**config.mk**
```make
export PLATFORM = asap7
export DESIGN_NAME = spi_req_arbiter
export DESIGN_NICKNAME = d
export VERILOG_FILES = /design/src/rtl/spi_pkg.sv /design/src/rtl/rr_pick.sv /design/src/rtl/spi_req_arbiter.sv
export SDC_FILE = /design/constraint.sdc
export NUM_CORES = 1
export LEC_CHECK = 0
export BUFFER_PORTS_ARGS = -buffer_cell BUFx2_ASAP7_75t_R
export CORE_UTILIZATION = 52
export CORNER = BC
export CTS_BUF_LIST = BUFx16f_ASAP7_75t_R
export DETAILED_ROUTE_END_ITERATION = 6
export PLACE_DENSITY = 0.85
export SYNTH_ARGS = -nofsm -noshare
export SYNTH_HDL_FRONTEND = slang
export SYNTH_SLANG_ARGS = --single-unit
```
**constraint.sdc**
```tcl
# times in ps, capacitances in fF
create_clock -name clk -period 350 [get_ports clk]
set_input_delay 35 -clock clk [delete_from_list [all_inputs] [get_ports clk]]
set_output_delay 35 -clock clk [all_outputs]
set_load 1 [all_outputs]
```
**src/rtl/spi_pkg.sv**
```systemverilog
// Shared constants and FSM state encoding for the SPI request arbiter.
package spi_pkg;

  localparam int SPI_BYTE_W      = 8;
  localparam int DEFAULT_TIMEOUT = 4096;
  localparam int DEFAULT_GAP     = 2;
  localparam int STATE_W         = 3;

  typedef enum logic [STATE_W-1:0] {
    S_IDLE,
    S_LAUNCH,
    S_WAIT,
    S_RESP,
    S_GAP
  } arb_state_e;

endpackage

```
**src/rtl/rr_pick.sv**
```systemverilog
// Combinational round-robin picker: first set request bit at or after the
// pointer, wrapping from N_REQ-1 back to 0.
module rr_pick import spi_pkg::*; #(
  parameter int N_REQ = 4
) (
  input  logic [N_REQ-1:0]         req_i,
  input  logic [$clog2(N_REQ)-1:0] ptr_i,
  output logic                     valid_o,
  output logic [$clog2(N_REQ)-1:0] idx_o
);

  localparam int PW = $clog2(N_REQ);
  localparam logic [PW:0] N_W = (PW+1)'(N_REQ);

  logic [PW:0] cand;

  // Scan offsets from farthest to nearest so the nearest hit wins.
  always_comb begin
    valid_o = 1'b0;
    idx_o   = '0;
    cand    = '0;
    for (int k = N_REQ-1; k >= 0; k--) begin
      cand = {1'b0, ptr_i} + (PW+1)'(k);
      if (cand >= N_W) cand = cand - N_W;
      if (req_i[cand[PW-1:0]]) begin
        valid_o = 1'b1;
        idx_o   = cand[PW-1:0];
      end
    end
  end

endmodule

```
**src/rtl/spi_req_arbiter.sv**
```systemverilog
// Round-robin sharing of one SPI byte engine between N_REQ requesters, with
// per-transaction locking, response return and a watchdog on the master's done.
module spi_req_arbiter import spi_pkg::*; #(
  parameter int N_REQ   = 4,
  parameter int TIMEOUT = DEFAULT_TIMEOUT,
  parameter int GAP     = DEFAULT_GAP
) (
  input  logic                          clk,
  input  logic                          rst,
  input  logic [N_REQ-1:0]              req,
  input  logic [SPI_BYTE_W*N_REQ-1:0]   req_data,
  input  logic [N_REQ-1:0]              req_last,
  output logic [N_REQ-1:0]              gnt,
  output logic [N_REQ-1:0]              rsp_valid,
  output logic [SPI_BYTE_W-1:0]         rsp_data,
  output logic [N_REQ-1:0]              err,
  output logic [$clog2(N_REQ)-1:0]      owner,
  output logic                          busy,
  output logic [N_REQ-1:0]              dev_cs_n,
  output logic                          m_start,
  output logic [SPI_BYTE_W-1:0]         m_data_in,
  input  logic [SPI_BYTE_W-1:0]         m_data_out,
  input  logic                          m_done,
  input  logic                          m_cs
);

  localparam int PW    = $clog2(N_REQ);
  localparam int WD_W  = $clog2(TIMEOUT);
  localparam int GAP_W = $clog2(GAP+1);
  localparam logic [WD_W-1:0]  WD_LAST  = WD_W'(TIMEOUT-1);
  localparam logic [GAP_W-1:0] GAP_LAST = GAP_W'(GAP-1);
  localparam logic [PW-1:0]    IDX_LAST = PW'(N_REQ-1);

  arb_state_e             state_q;
  logic [PW-1:0]          owner_q, ptr_q, ptr_d, pick_idx;
  logic                   pick_valid;
  logic                   locked_q, last_q, first_q, done_q;
  logic [WD_W-1:0]        wd_q;
  logic [GAP_W-1:0]       gap_q;
  logic [N_REQ-1:0]       gnt_q, rsp_valid_q, err_q;
  logic [SPI_BYTE_W-1:0]  rsp_data_q, m_data_in_q;
  logic                   m_start_q;
  logic [SPI_BYTE_W-1:0]  req_byte [N_REQ];

  for (genvar i = 0; i < N_REQ; i++) begin : g_req
    assign req_byte[i] = req_data[SPI_BYTE_W*i +: SPI_BYTE_W];
    assign dev_cs_n[i] = m_cs | ~(locked_q && (owner_q == PW'(i)));
  end

  rr_pick #(.N_REQ(N_REQ)) u_pick (
    .req_i   (req),
    .ptr_i   (ptr_q),
    .valid_o (pick_valid),
    .idx_o   (pick_idx)
  );

  always_comb ptr_d = (pick_idx == IDX_LAST) ? '0 : pick_idx + PW'(1);

  // The lock is taken at launch and only released when a byte flagged last
  // completes (or the watchdog fires), so the device select spans the burst.
  always_ff @(posedge clk) begin
    if (rst) begin
      state_q     <= S_IDLE;
      owner_q     <= '0;
      ptr_q       <= '0;
      locked_q    <= 1'b0;
      last_q      <= 1'b0;
      first_q     <= 1'b0;
      done_q      <= 1'b0;
      wd_q        <= '0;
      gap_q       <= '0;
      gnt_q       <= '0;
      rsp_valid_q <= '0;
      err_q       <= '0;
      rsp_data_q  <= '0;
      m_start_q   <= 1'b0;
      m_data_in_q <= '0;
    end else begin
      gnt_q       <= '0;
      rsp_valid_q <= '0;
      err_q       <= '0;
      m_start_q   <= 1'b0;
      done_q      <= m_done;
      case (state_q)
        S_IDLE: begin
          if (locked_q) begin
            if (req[owner_q]) state_q <= S_LAUNCH;
          end else if (pick_valid) begin
            owner_q <= pick_idx;
            ptr_q   <= ptr_d;
            state_q <= S_LAUNCH;
          end
        end
        S_LAUNCH: begin
          m_data_in_q    <= req_byte[owner_q];
          m_start_q      <= 1'b1;
          gnt_q[owner_q] <= 1'b1;
          locked_q       <= 1'b1;
          last_q         <= req_last[owner_q];
          wd_q           <= '0;
          first_q        <= 1'b1;
          state_q        <= S_WAIT;
        end
        S_WAIT: begin
          first_q <= 1'b0;
          // A done edge in the first cycle belongs to the previous byte.
          if (!first_q && m_done && !done_q) begin
            rsp_data_q           <= m_data_out;
            rsp_valid_q[owner_q] <= 1'b1;
            if (last_q) locked_q <= 1'b0;
            state_q              <= S_RESP;
          end else if (wd_q == WD_LAST) begin
            err_q[owner_q] <= 1'b1;
            locked_q       <= 1'b0;
            gap_q          <= '0;
            state_q        <= S_GAP;
          end else begin
            wd_q <= wd_q + WD_W'(1);
          end
        end
        S_RESP: begin
          gap_q   <= '0;
          state_q <= S_GAP;
        end
        S_GAP: begin
          if (gap_q == GAP_LAST) state_q <= S_IDLE;
          else                   gap_q   <= gap_q + GAP_W'(1);
        end
        default: state_q <= S_IDLE;
      endcase
    end
  end

  assign gnt       = gnt_q;
  assign rsp_valid = rsp_valid_q;
  assign rsp_data  = rsp_data_q;
  assign err       = err_q;
  assign owner     = owner_q;
  assign busy      = (state_q != S_IDLE);
  assign m_start   = m_start_q;
  assign m_data_in = m_data_in_q;

endmodule

```
---- Yosys cells after proc, flatten, opt, wreduce, memory -nomap -nowiden ----
Index checks and enable logic that the tools add are counted.
word-level totals
  flip-flop bits (word level) ............. 54
  input port bits ......................... 52
  word-level logic and storage cells ...... 142
  output and inout bits ................... 36
operators by class
  $lt $le $gt $ge ......................... 11
  bitwise operators ....................... 14
  reduce and logical (&&, ||, !) cells .... 23
  equal/unequal tests ..................... 19
  multiplexer cells ....................... 50
  add/subtract/negate cells ............... 10
operator list
  kind                                                        count
  2-to-1 mux 12 bit                                           2
  2-to-1 mux 2 bit                                            12
  one-hot mux 12 bit (2 select lines)                         1
  2-to-1 mux 3 bit                                            6
  binary-select mux 8 bit (select 2 bit)                      1
  2-to-1 mux 8 bit                                            2
  less-than comparator 2 x 3 -> 1 bit, second input constant  5
  2-to-1 mux 1 bit                                            15
  one-hot mux 3 bit (5 select lines)                          1
  adder 12 x 1 -> 12 bit, second input constant               1
  binary-select mux 1 bit (select 2 bit)                      6
  equality test 12 bit, second input constant                 1
  greater-or-equal comparator 3 bit, second input constant    4
  != test 3 bit, second input constant                        4
  != test 2 bit, second input constant                        5
  NOT 1 bit                                                   9
  AND reduction 3 bit                                         3
  AND reduction 4 bit                                         2
  subtractor 2 x 1 -> 2 bit, second input constant            4
  logical AND 1 bit                                           7
  adder 2 x 2 -> 3 bit, second input constant                 2
  equality test 2 bit, second input constant                  3
  equality test 3 x 2 -> 1 bit, second input constant         2
  one-hot mux 2 bit (3 select lines)                          1
  20 further kinds                                            28

---- Longest topological paths before layout ----
Gate-level depths: netlist of the first run.
  depth in word-level cells ............... 12
  mapped depth ............................ 8
  mapped depth without buffers ............ 5

---- Modules after synthesis ----
Synthesis of the first run repeated with hierarchy kept, for this count alone.
unflattened totals
  cell total of the unflattened synthesis .. 345
  area total of the unflattened synthesis .. 41.480 um^2
by module, submodules not included
  module           cells an instance  area an instance (um^2)  sequential area each (um^2)  instances
  spi_req_arbiter  331                40.212                   15.746                       1
  rr_pick          14                 1.268                    0.000                        1

---- Worst setup path before layout of the first run ----
OpenSTA, ideal clock, no wires.
  path type ............................... flip-flop to flip-flop
  start point ............................. register wd_q[0]
  end point ............................... register wd_q[5]
  cell stages (with the launch flop) ...... 9
  setup slack ............................. 132.9 ps
  data required time ...................... 334.7 ps
  path buffers ............................ 3
  arrival time ............................ 201.8 ps
  period minus slack after synthesis ...... 217.1 ps
  path through ............................ DFFHQNx1 -> BUFx6f -> OR3x1 -> BUFx6f -> OR5x2 -> OAI21x1 -> BUFx6f -> AO32x1 -> AO32x2
between the ends
  cells in the longest elaborated chain, start to end .. 4
RTL lines
  element                              RTL line                RTL
  start: declaration                   spi_req_arbiter.sv:38   logic [WD_W-1:0] wd_q;
  start signal: assignment             spi_req_arbiter.sv:118  wd_q <= wd_q + WD_W'(1);
  adder 12 x 1 -> 12 bit               spi_req_arbiter.sv:118
  2-to-1 mux 12 bit                    spi_req_arbiter.sv:112  end else if (wd_q == WD_LAST) begin
  2-to-1 mux 12 bit                    spi_req_arbiter.sv:107  if (!first_q && m_done && !done_q) begin
  one-hot mux 12 bit (2 select lines)  spi_req_arbiter.sv:84   case (state_q)
Parallel ways exist; a longest one is shown, timed or not. The select of a mux whose other input is x is not followed.
A chain may end at the register's enable or synchronous reset.

---- Worst setup path in the final report of the first run ----
  start point ............................. register owner_q[1] (netlist: owner[1])
  end point ............................... output dev_cs_n[1]
between the ends
  cells in the longest elaborated chain, start to end .. 4
RTL lines
  element                       RTL line               RTL
  start: declaration            spi_req_arbiter.sv:35  logic [PW-1:0] owner_q, ptr_q, ptr_d, pick_idx;
  start signal: assignment      spi_req_arbiter.sv:89  owner_q <= pick_idx;
  equality test 2 x 1 -> 1 bit  spi_req_arbiter.sv:47  assign dev_cs_n[i] = m_cs | ~(locked_q && (owner_q == PW'(i)));
  logical AND 1 bit             spi_req_arbiter.sv:47
  NOT 1 bit                     spi_req_arbiter.sv:47
  OR 1 bit                      spi_req_arbiter.sv:47
  end: declaration              spi_req_arbiter.sv:19  output logic [N_REQ-1:0] dev_cs_n,
No other way between the ends.

==> reports/metrics.csv, run 1 <==
stage;metric;value;unit
cells_and_area;final_util;63.86;%
floorplanning;top_level_ports;88;
floorplanning;die_h;11.02;um
clock_tree;clk_latency;34;ps
placement;dp_hpwl;600.4;um
min_path;holdPathEnd;done_q$_SDFF_PP0_;
floorplanning;die-area;121.3;um^2
critical_path;critPathKind;flip-flop to output port;
cells_and_area;syn_to_final_growth;20.66;%
clock_tree;path_clk_slew;13;ps
detailed_routing;num_vias;3270;
yosys;synth_flop_cell;DFFHQNx1;
yosys;ys_seq_elements;54;
clock_tree;ctsHoldBuffers;0;
sta;fin_skew;2.977;ps
cells_and_area;layout.cells.most_common;BUFx2;
detailed_routing;avgViaCountPerCell;6.579;
grt;grt_pass1_vias;3185;
floorplanning;chipWidth;11.02;um
yosys;synthSimpleGateAreaFrac;20.63;%
pwr;powerDensity;19030;nW/um^2
placement;io_buffers;87;
pwr;clockPowerShare;23.8;%
critical_path;path_cells;INVx1, OR4x1, BUFx2;
grt;grt_pass1_wl;1345;um
critical_path;worstSetupStartpointType;flip-flop;
critical_path;cp_slowest_cell;DFFHQNx1;
sta;rsz0062_at_grt;false;
floorplanning;num_rows;33;
detailed_routing;wl_m3;360;um
detailed_routing;ant_nets;0;
status;outcome;finished, final reports clean;
detailed_routing;m4WireLength;99;um
floorplanning;core-area;79.87;um^2
yosys;synth_comb_area_leader;compound AO/OA/AOI/OAI gates;
yosys;synth_seq_area_share;37.25;%
clock_tree;root_buffer;BUFx16f;
cells_and_area;drive_gt1_share;40.60;%
pwr;power.leakage;31.36;nW
yosys;synth_nets;408;
sta;tightest_slew;115.3;ps
sta;finalCritPeriodShare;75.93;%
pwr;switchingPower;0.3343;mW
critical_path;crit_start;owner[1]$_SDFFE_PP0P_;
detailed_routing;drt_iter0_drc;85;
pwr;ir_worst_vdd;5.185;mV
sta;fmax;3.763;GHz
critical_path;r2r_start;owner[1]$_SDFFE_PP0P_;
clock_tree;cts_tree;built;
sta;slew_headroom;63.97;%
critical_path;end_kind;output port;
detailed_routing;m2_length;295;um
sta;setup-violations-final;0;
sta;period_needed;265.7;ps
yosys;syn_avg_cell_area;0.1187;um^2
detailed_routing;drt-total-wl;792;um
cells_and_area;antennaDiodeCount;0;
critical_path;rr_worst_depth;4;
grt;gr-total-overflow;0;
yosys;synth_warnings;1;
clock_tree;clockBufferDepth;2;
cells_and_area;fin_nets;482;
clock_tree;post_cts_resize_count;0;
critical_path;worstPathMaxFanout;23;
placement;dpl_cell_area;48.90;um^2
clock_tree;cts.sinks;54;
clock_tree;htree_levels;2;
critical_path;reg2reg_to;m_data_in[7]$_SDFFE_PP0P_;
min_path;min_from;m_done;
detailed_routing;drt_pass1_iterations;4;
sta;hold_violations;0;
pwr;p_sw_share;34.45;%
pwr;intPower;0.6360;mW
yosys;syn_area;42.27;um^2
critical_path;required;315;ps
sta;setup_tns;0;ps
detailed_routing;drc_errors;0;
critical_path;r2r_slack;114;ps
clock_tree;cts_made_buffers;5;
floorplanning;start_util;52.92;%
yosys;synth_adder_area_share;0;%
critical_path;arrival;231;ps
yosys;syn-instance-count;356;
sta;slew_viol_final;0;
run;max_cap_viol_count;0;
min_path;hp-class;primary input to flip-flop;
yosys;synthXorXnorAreaFrac;0.3794;%
yosys;yosys.cell_types.count;35;
min_path;whs_path_depth;2;
yosys;synthArstFlopShare;0;%
cells_and_area;final_area;51.00;um^2
detailed_routing;routedWlPerCell;1.594;um
placement;routabilityCongestion;0.5537;
grt;grt_max_degree;36;
yosys;synth_compound_area_share;28.70;%
pwr;seqPwrFrac;37.6;%
sta;holdWs;17.07;ps
cells_and_area;final_cell_mix;BUFx2 (87), INVx1 (80), DFFHQNx1 (54);
critical_path;max_stage_delay;84;ps
grt;grt_usage;8.156;%
clock_tree;cts_setup_buffers;0;
pwr;comb_power_share;38.6;%
sequential cells by signal (all words and copies together) (netlist names):
| register | cells |
|---|---|
| wd_q | 12 |
| state_q | 3 |
| err | 4 |
| rsp_data | 8 |
| locked_q | 1 |
| rsp_valid | 4 |
| done_q | 1 |
| ptr_q | 2 |
| first_q | 1 |
| gnt | 4 |
| m_data_in | 8 |
| last_q | 1 |
| m_start | 1 |
| owner | 2 |
| gap_q | 2 |
final cells by class:
cell class              count  area, um^2
flip-flops and latches     54       15.75
clock inverters             3      0.4957
clock buffers               5       1.604
repair buffers             90       6.605
inverters                  82       3.616
multi-input cells         197       21.01
fillers                   425       28.87
well taps                  66       1.925
logic make-up (layout without fill, tap and decap cells):
kind of cell           Yosys count  count (layout)
flip-flops                      54              54
XOR/XNOR                         1               1
AND/OR/NAND/NOR                 92              92
AO/OA/AOI/OAI                  104             104
buffers and inverters          105             180
critical path: cells and delay by family (launching register included):
family / cells / cell delay (ps)
buffers and inverters: 2 / 71
flip-flops: 1 / 84
AND/OR/NAND/NOR: 1 / 37
cell usage after synthesis, types with 2 or more instances:
library cell | n | share of area, %
INVx1 | 80 | 8.3
DFFHQNx1 | 54 | 37
OA211x2 | 35 | 9.7
NAND2x1 | 23 | 4.8
BUFx2 | 20 | 3.4
AO21x1 | 19 | 3.9
OA21x2 | 17 | 4.1
AND3x1 | 15 | 3.1
AOI211x1 | 11 | 4.6
OR4x1 | 11 | 2.7
NOR2x1 | 10 | 2.1
AO32x1 | 9 | 2.5
OR3x1 | 9 | 1.9
AND2x2 | 7 | 1.4
AO221x1 | 3 | 1.0
BUFx6f | 3 | 1.0
OAI21x1 | 3 | 0.83
OR2x2 | 3 | 0.62
OR4x2 | 3 | 0.83
AND4x1 | 2 | 0.48
AND4x2 | 2 | 0.55
AOI21x1 | 2 | 0.55
INVx2 | 2 | 0.28
OR3x4 | 2 | 0.62
through the flow:
step / cells / worst slack [ps] / total power, mW
after CTS: 497 / 88.34 / 0.9727
after detailed placement: 489 / 115.5 / 0.7451
after global placement: 489 / 118.4 / 0.7415
final: 497 / 84.26 / 0.9703
after floorplan: 356 / 132.9 / 0.6836
after global routing: 497 / 77.16 / 1.001
power by group through the flow:
stage / logic [mW] / clock network (mW) / registers [mW]
after floorplan: 0.336 / 0 / 0.348
after global placement: 0.370 / 0 / 0.371
after detailed placement: 0.374 / 0 / 0.371
after CTS: 0.375 / 0.233 / 0.365
after global routing: 0.393 / 0.240 / 0.369
final: 0.374 / 0.231 / 0.365
layer usage:
layer | up-vias | share of wire [%] | GRT usage (%)
M5 | 0 | 4.8 | 2.885
M6 | 0 | 0 | 0
M4 | 48 | 13 | 3.833
M2 | 1653 | 37 | 17.32
M7 | - | 0 | 0
M3 | 210 | 45 | 15.85
M1 | 1359 | - | -
worst max path at each step:
stage / cells past startpoint / end / slack [ps]
after floorplan: 8 / wd_q[5]$_SDFFE_PP0P_ / 133
after global placement: 5 / wd_q[4]$_SDFFE_PP0P_ / 118
after detailed placement: 5 / wd_q[4]$_SDFFE_PP0P_ / 116
after CTS: 3 / dev_cs_n[1] / 88
after global routing: 3 / dev_cs_n[1] / 77
final: 3 / dev_cs_n[1] / 84
(Power assumes the default switching activity.)
==> run 2, diff against run 1 <==
--- a/config.mk
+++ b/config.mk
@@ -6,7 +6,7 @@
 export NUM_CORES = 1
 export LEC_CHECK = 0
 export BUFFER_PORTS_ARGS = -buffer_cell BUFx2_ASAP7_75t_R
-export CORE_UTILIZATION = 52
+export CORE_UTILIZATION = 49
 export CORNER = BC
 export CTS_BUF_LIST = BUFx16f_ASAP7_75t_R
 export DETAILED_ROUTE_END_ITERATION = 6
==> constraint.sdc (replaced) <==
# times in ps, capacitances in fF
create_clock -name clk -period 216 [get_ports clk]
set_input_delay 21.6 -clock clk [delete_from_list [all_inputs] [get_ports clk]]
set_output_delay 21.6 -clock clk [all_outputs]
set_load 1 [all_outputs]
==> run 2 against run 1 <==
Net effect: critical path depth rose by 1; combinational power rose by 73%; highest routed layer unchanged; core utilization fell by 2.4 points; via count rose by 2.1%.
==> reports/metrics.csv, run 2 (same netlist as run 1, synthesis figures left out) <==
stage;metric;value;unit
critical_path;reg2reg_to;wd_q[4]$_SDFFE_PP0P_;
critical_path;end_kind;output port;
critical_path;r2r_slack;12;ps
sta;rsz0062_at_grt;false;
critical_path;path_cells;BUFx6f, NAND2x1, OR3x1, BUFx2;
sta;setup_tns;0;ps
detailed_routing;drc_errors;0;
critical_path;cp_slowest_cell;DFFHQNx1;
detailed_routing;drt_iter0_drc;113;
placement;io_buffers;87;
critical_path;critPathKind;flip-flop to output port;
clock_tree;ctsHoldBuffers;0;
cells_and_area;syn_to_final_growth;23.22;%
clock_tree;cts_made_buffers;5;
critical_path;rr_worst_depth;5;
pwr;ir_worst_vdd;9.869;mV
cells_and_area;regMostFlops;wd_q;
sta;slew_headroom;76.52;%
critical_path;cp-endpoint;dev_cs_n[0];
critical_path;path_buf_inv;2;
grt;grt_util_m2;16.66;%
detailed_routing;avgViaCountPerCell;6.547;
critical_path;r2r_start;wd_q[5]$_SDFFE_PP0P_;
critical_path;arrival;186;ps
sta;period_needed;207.9;ps
clock_tree;cts.sinks;54;
status;outcome;finished, final reports clean;
sta;fin_skew;3.547;ps
critical_path;cp.depth;4;
grt;grt_use_m4;3.746;%
critical_path;crit_start;owner[0]$_SDFFE_PP0P_;
grt;gr-total-overflow;0;
cells_and_area;largest_reg_flops;12;
cells_and_area;final_cell_mix;BUFx2 (87), INVx1 (80), DFFHQNx1 (54);
pwr;powerDensity;31200;nW/um^2
clock_tree;path_clk_slew;12;ps
detailed_routing;ant_nets;0;
floorplanning;die-area;127.4;um^2
critical_path;worstPathMaxFanout;39;
placement;dp_hpwl;638;um
sta;holdWs;4.289;ps
sta;finalCritPeriodShare;96.27;%
clock_tree;post_cts_resize_count;0;
floorplanning;die_h;11.29;um
critical_path;max_stage_delay;65;ps
sta;hold_violations;0;
placement;dpl_cell_area;49.98;um^2
clock_tree;root_buffer;BUFx16f;
detailed_routing;drt-total-wl;837;um
detailed_routing;drt_pass1_iterations;4;
grt;grt_max_degree;40;
placement;routabilityCongestion;0.5521;
cells_and_area;fin_nets;493;
cells_and_area;multi_input_area;21.01;um^2
floorplanning;top_level_ports;88;
sta;slew_viol_final;0;
cells_and_area;final_area;52.08;um^2
clock_tree;cts_tree;built;
grt;busiest_layer;M2;
critical_path;crit_family;flip-flops;
floorplanning;num_rows;34;
critical_path;required;194;ps
grt;grt_usage;8.214;%
sta;setup-violations-final;0;
cells_and_area;layout.area.seq;15.75;um^2
floorplanning;chipWidth;11.29;um
grt;grt_pass1_wl;1366;um
clock_tree;clk_latency;34;ps
sta;tightest_slew;75.15;ps
grt;grt_pass1_vias;3254;
cells_and_area;fillers;445;
min_path;min_from;m_done;
cells_and_area;layout.cells.most_common;BUFx2;
critical_path;worstSetupStartpointType;flip-flop;
clock_tree;htree_levels;2;
detailed_routing;num_vias;3339;
pwr;power.leakage;33.10;nW
detailed_routing;routedWlPerCell;1.641;um
floorplanning;core-area;84.77;um^2
floorplanning;start_util;49.86;%
min_path;hp-class;primary input to flip-flop;
clock_tree;cts_setup_buffers;0;
grt;grt_use_m3;16.26;%
clock_tree;clockBufferDepth;2;
run;max_cap_viol_count;0;
cells_and_area;antennaDiodeCount;0;
cells_and_area;drive_gt1_share;42.08;%
sta;fmax;4.809;GHz
pwr;totalPowerFinal;1.625;mW
[run 2: changes by cell type in the layout (fill, tap and decap cells not counted), sizes merged]
cell / change
BUF: +12
CKINVDC: -1
[run 2: layout make-up]
type	count	share of cell area [%]
inverters	82	6.943
multi-input cells	197	40.34
flip-flops and latches	54	30.24
well taps	68	3.807
repair buffers	101	14.64
clock inverters	2	0.3359
clock buffers	6	3.695
[run 2: worst min path at each step]
stage,depth (start not counted),endpoint
finish,2,done_q$_SDFF_PP0_
global route,2,done_q$_SDFF_PP0_
CTS,2,done_q$_SDFF_PP0_
detailed placement,2,done_q$_SDFF_PP0_
global placement,2,done_q$_SDFF_PP0_
floorplan,1,done_q$_SDFF_PP0_
[run 2: routing by layer]
layer  vias to the layer above  wire length [um]
M6                           0                 0
M1                        1381                 -
M2                        1713               296
M3                         202               402
M4                          43                95
M5                           0                43
M7                           -                 0
[run 2: report_power, final]
part / switching, mW / internal (mW)
Clock: 0.153 / 0.259
Sequential: 0.0638 / 0.504
Combinational: 0.330 / 0.316
Total: 0.546 / 1.08
[run 2: stage by stage]
step / setup slack (ps) / instances / utilization [%]
after global placement: 12.03 / 502 / 58.96
after CTS: 7.135 / 510 / 61.44
after detailed placement: 9.064 / 502 / 58.96
final: 8.054 / 510 / 61.44
after floorplan: 0.2173 / 356 / -
after global routing: 1.695 / 510 / 61.44
==> run 3, diff against run 2 <==
==> constraint.sdc (replaced) <==
# times in ps, capacitances in fF
create_clock -name clk -period 216 [get_ports clk]
set_input_delay 21.6 -clock clk [delete_from_list [all_inputs] [get_ports clk]]
set_output_delay 21.6 -clock clk [all_outputs]
set_load 10 [all_outputs]
==> run 3 against run 2 <==
Net effect: clock power shrank 9.7%; count of clock-buffer cells in the layout shrank 1; sequential share of layout area grew 0.085 points; die area is the same; wire length shrank 1.3%; power grew 8.0%; fmax grew 2.2%; hold slack lost 0.072 ps; critical path depth grew 1; sequential power is essentially flat; via count grew 2.6%; critical path type is now flip-flop to flip-flop.
==> reports/metrics.csv, run 3 (same netlist as run 1, synthesis figures left out) <==
stage;metric;value;unit
placement;place_inst;503;
clock_tree;htree_levels;2;
placement;routabilityCongestion;0.5525;
sta;setup_tns;0;ps
critical_path;worstPathMaxFanout;11;
sta;period_needed;203.5;ps
cells_and_area;layout.cells.most_common;BUFx2;
placement;io_buffers;87;
pwr;power.leakage;32.97;nW
sta;slew_headroom;76.85;%
detailed_routing;drt-total-wl;826;um
grt;grt_pass1_wl;1336;um
clock_tree;cts_tree;built;
detailed_routing;ant_nets;0;
detailed_routing;drt_pass1_iterations;4;
sta;fin_skew;2.982;ps
floorplanning;die_h;11.29;um
floorplanning;chipWidth;11.29;um
sta;finalCritPeriodShare;94.22;%
floorplanning;num_rows;34;
cells_and_area;final_area;51.93;um^2
sta;holdWs;4.217;ps
clock_tree;clockBufferDepth;2;
grt;gr-total-overflow;0;
cells_and_area;drive_gt1_share;42.21;%
clock_tree;post_cts_resize_count;0;
pwr;totalPowerFinal;1.755;mW
cells_and_area;largest_reg_flops;12;
sta;rsz0062_at_grt;false;
detailed_routing;num_vias;3427;
pwr;ir_worst_vdd;11.16;mV
clock_tree;cts.sinks;54;
detailed_routing;avgViaCountPerCell;6.706;
floorplanning;start_util;49.86;%
cells_and_area;fin_nets;494;
floorplanning;die-area;127.4;um^2
sta;setup-violations-final;0;
cells_and_area;syn_to_final_growth;22.87;%
clock_tree;cts_made_buffers;5;
sta;fmax;4.913;GHz
floorplanning;core-area;84.77;um^2
clock_tree;root_buffer;BUFx16f;
min_path;hp-class;primary input to flip-flop;
cells_and_area;final_cell_mix;BUFx2 (87), INVx1 (80), DFFHQNx1 (54);
clock_tree;clk_latency;33;ps
placement;dpl_cell_area;50.07;um^2
run;max_cap_viol_count;0;
grt;grt_max_degree;39;
placement;place_ws;9.080;ps
cells_and_area;fin_cells;511;
sta;setup_ws;12.48;ps
grt;grt_usage;8.049;%
clock_tree;path_clk_slew;11;ps
cells_and_area;final_util;61.27;%
detailed_routing;drt_iter0_drc;71;
placement;dp_hpwl;630.8;um
floorplanning;top_level_ports;88;
clock_tree;cts_setup_buffers;0;
pwr;powerDensity;33790;nW/um^2
sta;slew_viol_final;0;
critical_path;end_kind;flip-flop;
cells_and_area;antennaDiodeCount;0;
detailed_routing;routedWlPerCell;1.616;um
critical_path;critPathKind;flip-flop to flip-flop;
critical_path;required;240;ps
cells_and_area;regMostFlops;wd_q;
detailed_routing;drc_errors;0;
grt;grt_pass1_vias;3194;
sta;tightest_slew;74.08;ps
critical_path;worstSetupStartpointType;flip-flop;
sta;hold_violations;0;
status;outcome;finished, final reports clean;
clock_tree;ctsHoldBuffers;0;
critical_path;arrival;227;ps
run 3: cell types whose count changed in the layout (fill, tap and decap cells not counted):
cell	delta
BUFx3	+1
BUFx16f	-1
INVx5	+2
INVx6	-1
run 3: cell type report:
| cell class | instances | area [um^2] |
|---|---|---|
| fillers | 452 | 32.83 |
| clock buffers | 5 | 1.604 |
| repair buffers | 102 | 7.713 |
| multi-input cells | 197 | 21.01 |
| clock inverters | 3 | 0.2624 |
| inverters | 82 | 3.616 |
| flip-flops and latches | 54 | 15.75 |
| well taps | 68 | 1.983 |
run 3: worst paths after layout:
path / from / slack (ps) / cells after the start / end
hold reg to reg: m_data_in[7]$_SDFFE_PP0P_ / 41 / 1 / m_data_in[7]$_SDFFE_PP0P_
setup reg to reg: wd_q[6]$_SDFFE_PP0P_ / 12 / 5 / wd_q[3]$_SDFFE_PP0P_
setup / recovery: wd_q[6]$_SDFFE_PP0P_ / 12 / 5 / wd_q[3]$_SDFFE_PP0P_
hold / removal: m_done / 4 / 2 / done_q$_SDFF_PP0_
run 3: layer usage:
| layer | vias to the layer above | track usage, % | wire (um) |
|---|---|---|---|
| M7 | - | 0 | 0 |
| M2 | 1762 | 16.21 | 285 |
| M1 | 1383 | - | - |
| M6 | 0 | 0 | 0 |
| M5 | 0 | 3.251 | 39 |
| M3 | 241 | 16.09 | 390 |
| M4 | 41 | 3.842 | 111 |
run 3: critical path, cell delays in order, from the launching register on:
cell and delay [ps]:
DFFHQNx1 41, OR4x1 31, OR5x2 49, OAI21x1 30
OA211x2 27, OA21x2 16
run 3: power breakdown:
part	switching, mW	internal [mW]	total [mW]
Combinational	0.497	0.322	0.819
Sequential	0.0603	0.505	0.565
Clock	0.151	0.220	0.371
Total	0.708	1.05	1.75
